[src/rtl/video_sync_gen_if.sv]
// video_sync_gen_if: timing stream produced by video_sync_gen.
//   master : the timing generator drives every signal.
//   slave  : downstream video stages (scanline, scaler, output bridge) observe.
// Signals:
//   oHCNT/oVCNT : current pixel coordinates (10 bit)
//   oHS/oVS     : sync levels, polarity set by the generator parameters
//   oDE         : active-area data enable
//   oCE         : pixel clock enable, one iPCLK cycle wide
//   oSOF        : start of frame, high with oCE at pixel (0,0)
interface video_sync_gen_if;
  logic [9:0] oHCNT;
  logic [9:0] oVCNT;
  logic       oHS;
  logic       oVS;
  logic       oDE;
  logic       oCE;
  logic       oSOF;

  modport master (output oHCNT, oVCNT, oHS, oVS, oDE, oCE, oSOF);
  modport slave  (input  oHCNT, oVCNT, oHS, oVS, oDE, oCE, oSOF);
endinterface

[src/rtl/video_sync_gen.sv]
// video_sync_gen: parameterised video timing generator.
//   Divides iPCLK by CE_DIV into a pixel enable, walks an H_TOTAL x V_TOTAL
//   raster and emits a registered HS/VS/DE/CE/SOF stream with coordinates.
// Ports:
//   iPCLK : pixel clock, the only clock
//   iRST  : synchronous active-high reset
//   vid   : timing stream (video_sync_gen_if.master)
module video_sync_gen #(
  parameter int H_ACTIVE = 160,
  parameter int H_FP     = 16,
  parameter int H_SYNC   = 16,
  parameter int H_BP     = 48,
  parameter int V_ACTIVE = 160,
  parameter int V_FP     = 8,
  parameter int V_SYNC   = 4,
  parameter int V_BP     = 28,
  parameter int CE_DIV   = 4,
  parameter bit HS_POL   = 1'b1,
  parameter bit VS_POL   = 1'b1
) (
  input  logic              iPCLK,
  input  logic              iRST,
  video_sync_gen_if.master  vid
);
  localparam int H_TOTAL = H_ACTIVE + H_FP + H_SYNC + H_BP;
  localparam int V_TOTAL = V_ACTIVE + V_FP + V_SYNC + V_BP;

  // Bad timing must stop elaboration; the counters never saturate.
  if (H_TOTAL > 1024 || V_TOTAL > 1024 ||
      H_ACTIVE < 1 || H_FP < 1 || H_SYNC < 1 || H_BP < 1 ||
      V_ACTIVE < 1 || V_FP < 1 || V_SYNC < 1 || V_BP < 1 ||
      CE_DIV < 1 || CE_DIV > 16) begin : gBadParam
    $error("video_sync_gen: timing parameters out of range");
  end

  localparam logic [3:0] CE_LAST  = 4'(CE_DIV - 1);
  localparam logic [9:0] H_LAST   = 10'(H_TOTAL - 1);
  localparam logic [9:0] V_LAST   = 10'(V_TOTAL - 1);
  localparam logic [9:0] H_ACT    = 10'(H_ACTIVE);
  localparam logic [9:0] V_ACT    = 10'(V_ACTIVE);
  localparam logic [9:0] HS_BEG   = 10'(H_ACTIVE + H_FP);
  localparam logic [9:0] HS_END   = 10'(H_ACTIVE + H_FP + H_SYNC - 1);
  localparam logic [9:0] VS_BEG   = 10'(V_ACTIVE + V_FP);
  localparam logic [9:0] VS_END   = 10'(V_ACTIVE + V_FP + V_SYNC - 1);

  logic [3:0] ceCnt;
  logic [9:0] hcnt, vcnt;
  logic       tick;

  logic [9:0] hcntQ, vcntQ;
  logic       hsQ, vsQ, deQ, ceQ, sofQ;

  // Decode of the pre-increment position, loaded into the output register on tick.
  logic deD, hsActD, vsActD, sofD;

  // CE_DIV=1 makes CE_LAST zero, so tick is then permanently true.
  assign tick = (ceCnt == CE_LAST);

  always_comb begin
    deD    = (hcnt < H_ACT) && (vcnt < V_ACT);
    hsActD = (hcnt >= HS_BEG) && (hcnt <= HS_END);
    // VS depends on vcnt only, so its edges fall on line starts (hcnt==0).
    vsActD = (vcnt >= VS_BEG) && (vcnt <= VS_END);
    sofD   = (hcnt == 10'd0) && (vcnt == 10'd0);
  end

  always_ff @(posedge iPCLK) begin
    if (iRST) begin
      ceCnt <= 4'd0;
      hcnt  <= 10'd0;
      vcnt  <= 10'd0;
      hcntQ <= 10'd0;
      vcntQ <= 10'd0;
      hsQ   <= ~HS_POL;
      vsQ   <= ~VS_POL;
      deQ   <= 1'b0;
      ceQ   <= 1'b0;
      sofQ  <= 1'b0;
    end else begin
      ceCnt <= tick ? 4'd0 : ceCnt + 4'd1;
      ceQ   <= tick;
      if (tick) begin
        hcntQ <= hcnt;
        vcntQ <= vcnt;
        deQ   <= deD;
        hsQ   <= hsActD ? HS_POL : ~HS_POL;
        vsQ   <= vsActD ? VS_POL : ~VS_POL;
        sofQ  <= sofD;
        if (hcnt == H_LAST) begin
          hcnt <= 10'd0;
          vcnt <= (vcnt == V_LAST) ? 10'd0 : vcnt + 10'd1;
        end else begin
          hcnt <= hcnt + 10'd1;
        end
      end
    end
  end

  assign vid.oHCNT = hcntQ;
  assign vid.oVCNT = vcntQ;
  assign vid.oHS   = hsQ;
  assign vid.oVS   = vsQ;
  assign vid.oDE   = deQ;
  assign vid.oCE   = ceQ;
  assign vid.oSOF  = sofQ;
endmodule

[src/flat_wrapper.sv]
// flat-port wrapper written by rule: the top's interface ports become plain ports
module video_sync_gen_flat 
#(
  parameter int H_ACTIVE = 160,
  parameter int H_FP     = 16,
  parameter int H_SYNC   = 16,
  parameter int H_BP     = 48,
  parameter int V_ACTIVE = 160,
  parameter int V_FP     = 8,
  parameter int V_SYNC   = 4,
  parameter int V_BP     = 28,
  parameter int CE_DIV   = 4,
  parameter bit HS_POL   = 1'b1,
  parameter bit VS_POL   = 1'b1
)
  (iPCLK, iRST, vid_oHCNT, vid_oVCNT, vid_oHS, vid_oVS, vid_oDE, vid_oCE, vid_oSOF);
  video_sync_gen_if vid_i ();
  input  logic iPCLK;
  input  logic iRST;
  output wire logic [$bits(vid_i.oHCNT)-1:0] vid_oHCNT;
  output wire logic [$bits(vid_i.oVCNT)-1:0] vid_oVCNT;
  output wire logic [$bits(vid_i.oHS)-1:0] vid_oHS;
  output wire logic [$bits(vid_i.oVS)-1:0] vid_oVS;
  output wire logic [$bits(vid_i.oDE)-1:0] vid_oDE;
  output wire logic [$bits(vid_i.oCE)-1:0] vid_oCE;
  output wire logic [$bits(vid_i.oSOF)-1:0] vid_oSOF;
  assign vid_oHCNT = vid_i.oHCNT;
  assign vid_oVCNT = vid_i.oVCNT;
  assign vid_oHS = vid_i.oHS;
  assign vid_oVS = vid_i.oVS;
  assign vid_oDE = vid_i.oDE;
  assign vid_oCE = vid_i.oCE;
  assign vid_oSOF = vid_i.oSOF;
  video_sync_gen #(.H_ACTIVE(H_ACTIVE), .H_FP(H_FP), .H_SYNC(H_SYNC), .H_BP(H_BP), .V_ACTIVE(V_ACTIVE), .V_FP(V_FP), .V_SYNC(V_SYNC), .V_BP(V_BP), .CE_DIV(CE_DIV), .HS_POL(HS_POL), .VS_POL(VS_POL)) u_core (.iPCLK(iPCLK), .iRST(iRST), .vid(vid_i));
endmodule
[config.mk]
export PLATFORM = ihp-sg13g2
export DESIGN_NAME = video_sync_gen_flat
export DESIGN_NICKNAME = d
export VERILOG_FILES = /design/src/rtl/video_sync_gen_if.sv /design/src/rtl/video_sync_gen.sv /design/src/flat_wrapper.sv
export SDC_FILE = /design/constraint.sdc
export NUM_CORES = 1
export LEC_CHECK = 0
export ABC_AREA = 1
export BUFFER_PORTS_ARGS = -buffer_cell sg13g2_buf_4
export CAP_MARGIN = 20
export CORE_MARGIN = 25
export CORE_UTILIZATION = 30
export CTS_CLUSTER_DIAMETER = 150
export DETAILED_ROUTE_END_ITERATION = 10
export GPL_TIMING_DRIVEN = 0
export PLACE_DENSITY = 0.55
export REMOVE_ABC_BUFFERS = 1
export SKIP_LAST_GASP = 1
export SLEW_MARGIN = 20
export SYNTH_ARGS = -nofsm -noshare
export SYNTH_HDL_FRONTEND = slang
export SYNTH_SLANG_ARGS = --single-unit
[constraint.sdc]
create_clock -name iPCLK -period 1.8 [get_ports iPCLK]
set_clock_uncertainty 0.05 [all_clocks]
set_input_delay 0 -clock iPCLK [delete_from_list [all_inputs] [get_ports iPCLK]]
set_output_delay 0 -clock iPCLK [all_outputs]
set_load 0.05 [all_outputs]
==> results of run 1 <==
what timing repair did:
item,in CTS,in global routing
setup buffers,0,3
hold endpoints to repair,2,0
hold buffers,1,0
setup endpoints to repair,0,8
gates resized for setup,0,1
layout make-up:
class                           instances  area (sq um)
Inverter                               36           207
Sequential cell                        49          2400
Clock inverter                          7          38.1
Tie cell                               49           356
Fill cell                             874          8130
Timing Repair Buffer                   43           512
Multi-Input combinational cell        165          1450
Clock buffer                            9           131
stage by stage:
stage	hold WS (ns)	TNS [ns]	instances
global placement	0.143	-2.00	325
finish	0.243	0	358
detailed placement	0.128	0	338
floorplan	0.00272	0	299
CTS	0.245	0	355
global route	0.247	0	358
flip-flops by register name, summed over array words and instances (netlist names):
signal / count
u_core.hcnt: 10
u_core.vid.oSOF: 1
u_core.ceCnt: 4
u_core.vid.oVCNT: 10
u_core.vcnt: 10
u_core.vid.oHCNT: 10
u_core.vid.oCE: 1
u_core.vid.oHS: 1
u_core.vid.oDE: 1
u_core.vid.oVS: 1
logic make-up after synthesis:
group / Yosys count
AO/OA/AOI/OAI: 48
XOR/XNOR: 1
other: 1
flip-flops: 49
buffers and inverters: 41
AND/OR/NAND/NOR: 116
report_power, final:
| part | internal [mW] | total, mW | switching [mW] |
|---|---|---|---|
| Clock | 0.196 | 0.449 | 0.253 |
| Sequential | 1.49 | 1.50 | 0.00782 |
| Combinational | 0.0231 | 0.0855 | 0.0624 |
cells in the final DEF (no fill, tap or decap), drive strengths merged:
| cell type | n |
|---|---|
| nand4 | 5 |
| tiehi | 49 |
| nand3b | 4 |
| nand3 | 12 |
| dlygate4sd3 | 1 |
| nor2 | 26 |
| nand2 | 47 |
| xnor2 | 1 |
| nor2b | 3 |
| nor3 | 18 |
| o21ai | 36 |
| dfrbpq | 49 |
| buf | 51 |
| nor4 | 1 |
| inv | 43 |
| a21oi | 12 |
worst max path at each step:
stage                     from                   to  slack (ns)  depth (start not counted)
2_1_floorplan  u_core.ceCnt[0]       u_core.hcnt[1]        0.51                          5
3_3_place_gp   u_core.ceCnt[0]       u_core.hcnt[2]       -0.23                          5
3_5_place_dp   u_core.ceCnt[0]  u_core.vid.oVCNT[8]        0.12                          9
4_1_cts        u_core.ceCnt[0]  u_core.vid.oVCNT[8]        0.10                          9
5_1_grt        u_core.ceCnt[0]  u_core.vid.oVCNT[1]        0.04                          9
6_report       u_core.ceCnt[0]  u_core.vid.oVCNT[1]        0.21                          9
critical path, cell delays in order (launching register included):
cell and delay, ns:
dfrbpq_1 0.21, nand2_2 0.08, nor3_2 0.19, buf_1 0.12, nor2_1 0.03, buf_1 0.14, buf_1 0.21, inv_1 0.13
buf_1 0.21, o21ai_1 0.10
layer usage:
layer | vias up | GRT usage [%] | wire length, microns
Metal2 | 811 | 10.2 | 4380
Metal3 | 14 | 6.11 | 3240
Metal5 | - | 0 | 0
Metal1 | 1027 | - | -
Metal4 | 0 | 0 | 57
==> impl_metrics.ini, run 1 <==
[logic_synthesis]
synth_compound_area_share_pct = 10.6
netlist_instances = 256
netlist_top_cells_count = dfrbpq_1, nand2_1, o21ai_1
synth.area.top_cells = dfrbpq_1, o21ai_1, nand2_1, inv_1, nor2_1
ys_seq_area_share_pct = 58.3
synthDistinctLibCells = 20
synth_comb_area_leader = simple AND/OR/NAND/NOR gates
yosys.area_share.xor_xnor_pct = 0.353
yosysTopAreaCellShare_pct = 58.3
synth.cell_area_sq_um = 4120
ys.flop_type = dfrbpq_1
yosys.area.top_type = dfrbpq_1
yosysWarnings = 1
muxShareOfSynthArea_pct = 0
synth.avg_cell_area_sq_um = 16.1
ys_ff_latch = 49
synthSimpleGateAreaFrac_pct = 24.3
synth.most_common_cell = dfrbpq_1

[drt]
wire_per_inst_microns = 21.4
drt.antenna.violating_nets = 0
drtIter0Drc = 89
via_count = 1852
drc_errors = 0
drt_first_pass_iters = 4
wl_mm = 7.68
vias_per_cell = 5.17

[setup_path]
start_kind = register
cp_max_fo = 8
reg2regPathDepth = 9
worstSetupPathType = register to register
r2r-end = u_core.vid.oVCNT[1]
reg2reg_slack_ns = 0.21
cp.required_ns = 1.87
crit_arrival_ns = 1.65
cp-end-kind = register
regToRegStartpoint = u_core.ceCnt[0]

[finish]
fin_area_sq_um = 5090
final_nets = 355
post-route-util_pct = 38.5
drive_gt1_share_pct = 13.7
antenna_cells = 0
area_delta_synth_final_pct = 23.8

[floorplan]
die_y_microns = 167
taps = 0
dieArea_sq_um = 27900
pin_count = 27
die_w_microns = 167
row_count = 30
coreArea_sq_um = 13200
initial_core_util_pct = 31.1

[hold_path]
hold_end = u_core.vid.oHCNT[6]
holdPathStages = 2
worstHoldStart = u_core.vid.oHCNT[6]
hp-class = register to register

[sta]
hold_viol = 0
worst_slack_ns = 0.215
setup_viol = 0
rsz0062_at_grt = false
post-route-period-util_pct = 88.1
drv_fanout = 0
min_period_ns = 1.59
drv_slew = 0
fmax_ghz = 0.631
slew_headroom_pct = 89.1
tightest_slew_ns = 0.273

[placed_design]
gp_congestion = 0.472
placed_area_sq_um = 4880
dp_hpwl_mm = 5.94
port_buffers = 26
dp_slack_ns = 0.117

[global_routing]
overflow = 0
antenna_found_initial = 0
grt_pass1_vias = 1905
grt_pass1_wl_mm = 12.3
grt_max_degree = 9
grtUsageTotal_pct = 3.96

[job]
drv_cap = 0

[cts]
cts_tree = built
cts_buffers = 9
clkTransAtPathRegs_ns = 0.05
cts_sinks = 49
h-tree-depth = 3
cts_root_buf = buf_4
clk_latency_ns = 0.24
cts.path.max_buffers = 2

[pwr]
power_mw = 2.04
leakage_nw = 521
p_per_area_nw_per_um2 = 400
ir_worst_vdd_mv = 5.58

[outcome]
status = completed
Note: power is estimated with default switching activity, not from simulation.
==> inputs of run 2 (changes only) <==
Settings changed: BUFFER_PORTS_ARGS -buffer_cell sg13g2_buf_4 to -buffer_cell sg13g2_buf_2.
==> run 2 against run 1 <==
  * Non-clock buffer count fell by 4
  * Register-to-register slack got worse by 0.04 ns
  * Combinational power decreased by 6.5%
  * Routed wire length decreased by 2.1%
==> impl_metrics.ini, run 2 (synthesis results as in run 1) <==
[hold_path]
hp-class = register to register
holdPathStages = 2
worstHoldStart = u_core.vid.oDE
hold_end = u_core.vid.oDE

[cts]
cts_buffers = 9
cts_setup_buffers = 0
cts.path.max_buffers = 2
h-tree-depth = 3
cts_hold_buf = 1
cts_resized = 0
clk_latency_ns = 0.24
cts_tree = built
cts_root_buf = buf_4
clkTransAtPathRegs_ns = 0.05
cts_sinks = 49

[floorplan]
die_y_microns = 167
taps = 0
pin_count = 27
row_count = 30
die_w_microns = 167
coreArea_sq_um = 13200
initial_core_util_pct = 31.1
dieArea_sq_um = 27900

[global_routing]
grt_pass1_vias = 1847
grtUsageTotal_pct = 3.92
grt_pass1_wl_mm = 12.2
antenna_found_initial = 0
overflow = 0
grt_max_degree = 9

[setup_path]
critical_path.most_common_cell = buf_1
regToRegStartpoint = u_core.ceCnt[0]
crit_arrival_ns = 1.67
cp.required_ns = 1.85
crit_path_max_incr_delay_ns = 0.21
reg2reg_slack_ns = 0.17
worstSetupPathType = register to register
crit_chain = nand2_2 -> nor3_2 -> inv_4 -> nor2_2 -> buf_1 -> inv_4 -> buf_1 -> buf_1 -> o21ai_1
cp-end-kind = register
start_kind = register
cp_max_fo = 8
cpMaxStageDelayCell = dfrbpq_1
r2r-end = u_core.vid.oHCNT[3]
reg2regPathDepth = 9

[outcome]
status = completed

[drt]
drtIter0Drc = 115
via_count = 1802
drc_errors = 0
wire_per_inst_microns = 21.2
drt_first_pass_iters = 4
vias_per_cell = 5.09
wl_mm = 7.51
drt.antenna.violating_nets = 0

[sta]
post-route-period-util_pct = 90.3
min_period_ns = 1.63
drv_fanout = 0
hold_viol = 0
fmax_ghz = 0.615
drv_slew = 0
holdWs_ns = 0.239
rsz0062_at_grt = false
slew_headroom_pct = 90.2
setup_viol = 0
tightest_slew_ns = 0.246

[finish]
area_delta_synth_final_pct = 19.6
fillers = 883
antenna_cells = 0
final_nets = 351
drive_gt1_share_pct = 13.6
final_cell_mix = dfrbpq_1, tiehi, nand2_1

[pwr]
leakage_nw = 526
ir_worst_vdd_mv = 6.47
p_per_area_nw_per_um2 = 411
power_mw = 2.02

[job]
drv_cap = 0

[placed_design]
gp_congestion = 0.472
dp_hpwl_mm = 5.83
port_buffers = 26
[run 2: layout make-up]
class	count	area, sq um	area share (%)
Sequential cell	49	2400	48.8
Multi-Input combinational cell	165	1450	29.5
Tie cell	49	356	7.23
Timing Repair Buffer	39	339	6.90
Inverter	36	207	4.20
Clock buffer	9	131	2.65
Clock inverter	7	38.1	0.774
[run 2: report_power, final]
part	switching, mW	internal (mW)	total (mW)
Clock	0.243	0.196	0.439
Combinational	0.0608	0.0191	0.0799
Sequential	0.00746	1.49	1.50
Total	0.311	1.71	2.02
[run 2: metrics by stage]
| step | utilization (%) | cell area, sq um | setup slack, ns | std cells | TNS, ns |
|---|---|---|---|---|---|
| after global routing | 37.2 | 4920 | 0.0104 | 354 | 0 |
| after global placement | 35.1 | 4650 | -0.212 | 325 | -1.88 |
| final | 37.2 | 4920 | 0.175 | 354 | 0 |
| after detailed placement | 35.8 | 4740 | 0.181 | 337 | 0 |
| after floorplan | - | 4410 | 0.509 | 299 | 0 |
| after CTS | 37.2 | 4920 | 0.144 | 354 | 0 |
[run 2: worst max-delay path, delay by kind of cell, from the launching register on]
family / cells / cell delay, ns
AO/OA/AOI/OAI: 1 / 0.14
buffers and inverters: 5 / 0.68
flip-flops: 1 / 0.21
AND/OR/NAND/NOR: 3 / 0.39
[run 2: worst max path at each step]
stage | cells after the start | to | startpoint | slack [ns]
floorplan | 5 | u_core.hcnt[1] | u_core.ceCnt[0] | 0.51
global placement | 5 | u_core.hcnt[2] | u_core.ceCnt[0] | -0.21
detailed placement | 9 | u_core.vid.oVCNT[0] | u_core.ceCnt[0] | 0.18
CTS | 9 | u_core.vid.oHCNT[3] | u_core.ceCnt[0] | 0.14
global route | 9 | u_core.vid.oHCNT[3] | u_core.ceCnt[0] | 0.01
finish | 9 | u_core.vid.oHCNT[3] | u_core.ceCnt[0] | 0.17
[run 2: per-layer routing]
layer	routed length, microns	global-route usage (%)	vias to the layer above
Metal1	-	-	1023
Metal2	4220	9.82	765
Metal3	3240	6.27	14
Metal4	47	0	0
Metal5	0	0	-
==> inputs of run 3 (changes only) <==
Settings changed: SETUP_SLACK_MARGIN set to 0.5.
==> run 3 against run 2 <==
  * Cell count is 6.2% higher
  * Sequential power hardly changed
  * Largest cell class unchanged
  * Non-clock buffer count is 22 higher
  * Core utilization is 2.2 points higher
  * Total power is 0.82% higher
  * Clock-buffer cell count stayed put
==> impl_metrics.ini, run 3 (synthesis results as in run 1) <==
[finish]
final_nets = 373
area_delta_synth_final_pct = 26.7
fin_area_sq_um = 5210
final_cell_mix = tiehi, dfrbpq_1, nand2_1
final_common_cell = tiehi
antenna_cells = 0
layout.cells.non_filler = 376
drive_gt1_share_pct = 17.6

[floorplan]
die_y_microns = 167
die_w_microns = 167
taps = 0
initial_core_util_pct = 31.1
dieArea_sq_um = 27900
pin_count = 27
coreArea_sq_um = 13200
row_count = 30

[cts]
clk_latency_ns = 0.24
cts_sinks = 49
cts_buffers = 9
cts_tree = built
cts_root_buf = buf_4
clkTransAtPathRegs_ns = 0.05
cts.path.max_buffers = 2
h-tree-depth = 3

[drt]
drt_first_pass_iters = 4
wl_mm = 7.90
vias_per_cell = 5.00
via_count = 1881
drt.antenna.violating_nets = 0
drtIter0Drc = 84
wire_per_inst_microns = 21.0
drc_errors = 0

[job]
drv_cap = 0

[sta]
drv_fanout = 0
slew_headroom_pct = 92.1
min_period_ns = 1.28
fmax_ghz = 0.779
tightest_slew_ns = 0.198
setup_viol = 0
hold_viol = 0
post-route-period-util_pct = 71.3
rsz0062_at_grt = true
drv_slew = 0

[global_routing]
antenna_found_initial = 0
grt_pass1_vias = 1882
overflow = 0
grtUsageTotal_pct = 3.97
grt_pass1_wl_mm = 12.4
grt_max_degree = 9

[setup_path]
cp.required_ns = 1.87
cp_max_fo = 7
start_kind = register
cp-end-kind = register
crit_arrival_ns = 1.36
worstSetupPathType = register to register

[outcome]
status = completed

[pwr]
p_per_area_nw_per_um2 = 391
combPwrFrac_pct = 4.6
ir_worst_vdd_mv = 4.57
leakage_nw = 510
p_clk_share_pct = 21.7
internal-power_mw = 1.72
seqPwrFrac_pct = 73.8
p_switching_mw = 0.316
p_sw_share_pct = 15.5

[placed_design]
port_buffers = 26
dp_hpwl_mm = 5.83
gp_congestion = 0.472
placed_area_sq_um = 4740
place_inst = 337

[hold_path]
hp-class = register to register
-- run 3: cell types whose count changed in the layout (fill, tap and decap cells not counted) --
cell	previous run	this run
buf_1	12	23
nor2_2	2	6
nor3_1	14	13
buf_2	26	29
buf_8	0	5
buf_4	9	12
nor2_1	24	20
dfrbpq_2	0	2
nor3_2	4	5
dfrbpq_1	49	47
-- run 3: power by group through the flow --
stage | combinational (mW) | clock [mW] | sequential [mW]
after floorplan | 0.0456 | 0 | 1.53
final | 0.0931 | 0.441 | 1.50
after CTS | 0.0863 | 0.467 | 1.50
after detailed placement | 0.0790 | 0 | 1.52
after global routing | 0.107 | 0.513 | 1.50
after global placement | 0.0727 | 0 | 1.52
-- run 3: repair_timing --
| action | 4_1_cts | 5_1_grt |
|---|---|---|
| gates resized for setup | 18 | 10 |
| setup buffers | 3 | 19 |
| hold buffers | 1 | 0 |
| pin swaps | 2 | 12 |
| endpoints found under the setup margin | 31 | 38 |
| endpoints found under the hold margin | 1 | 0 |
-- run 3: final timing paths --
path / from / end / slack [ns] / cells past startpoint
worst max-delay path: u_core.hcnt[0] / u_core.vcnt[3] / 0.52 / 9
worst min-delay path: u_core.ceCnt[0] / u_core.ceCnt[0] / 0.22 / 1
worst max register to register: u_core.hcnt[0] / u_core.vcnt[3] / 0.52 / 9
worst min register to register: u_core.ceCnt[0] / u_core.ceCnt[0] / 0.22 / 1
-- run 3: worst max-delay path, stage by stage (launching register included) --
cell,delay (ns)
dfrbpq_1,0.20
nand2_2,0.09
nor3_2,0.17
buf_1,0.13
nand3_1,0.14
nor2_2,0.10
buf_8,0.09
nand2_2,0.05
xnor2_1,0.10
nor2_1,0.05
-- run 3: per-stage QoR --
step	util (%)	setup TNS, ns	power [mW]	hold slack (ns)	worst slack (ns)
floorplan	-	0	1.57	0.00272	0.509
global placement	35.1	-1.88	1.59	0.184	-0.212
detailed placement	35.8	0	1.60	0.126	0.181
CTS	37.8	0	2.05	0.224	0.485
global route	39.4	0	2.12	0.231	0.436
finish	39.4	0	2.04	0.221	0.517
-- run 3: cell type report --
class / instances / area [sq um]
Inverter: 36 / 207
Tie cell: 49 / 356
Fill cell: 878 / 8010
Multi-Input combinational cell: 165 / 1470
Sequential cell: 49 / 2400
Clock buffer: 9 / 131
Timing Repair Buffer: 61 / 608
Clock inverter: 7 / 38.1
-- run 3: routing by layer --
metal   part of all wire (%)  routed length, microns  vias up  track usage [%]
Metal5                     0                       0        -                0
Metal4                   1.6                     128        0                0
Metal3                    42                    3290       26             6.29
Metal2                    57                    4480      792             10.0
Metal1                     -                       -     1063                -
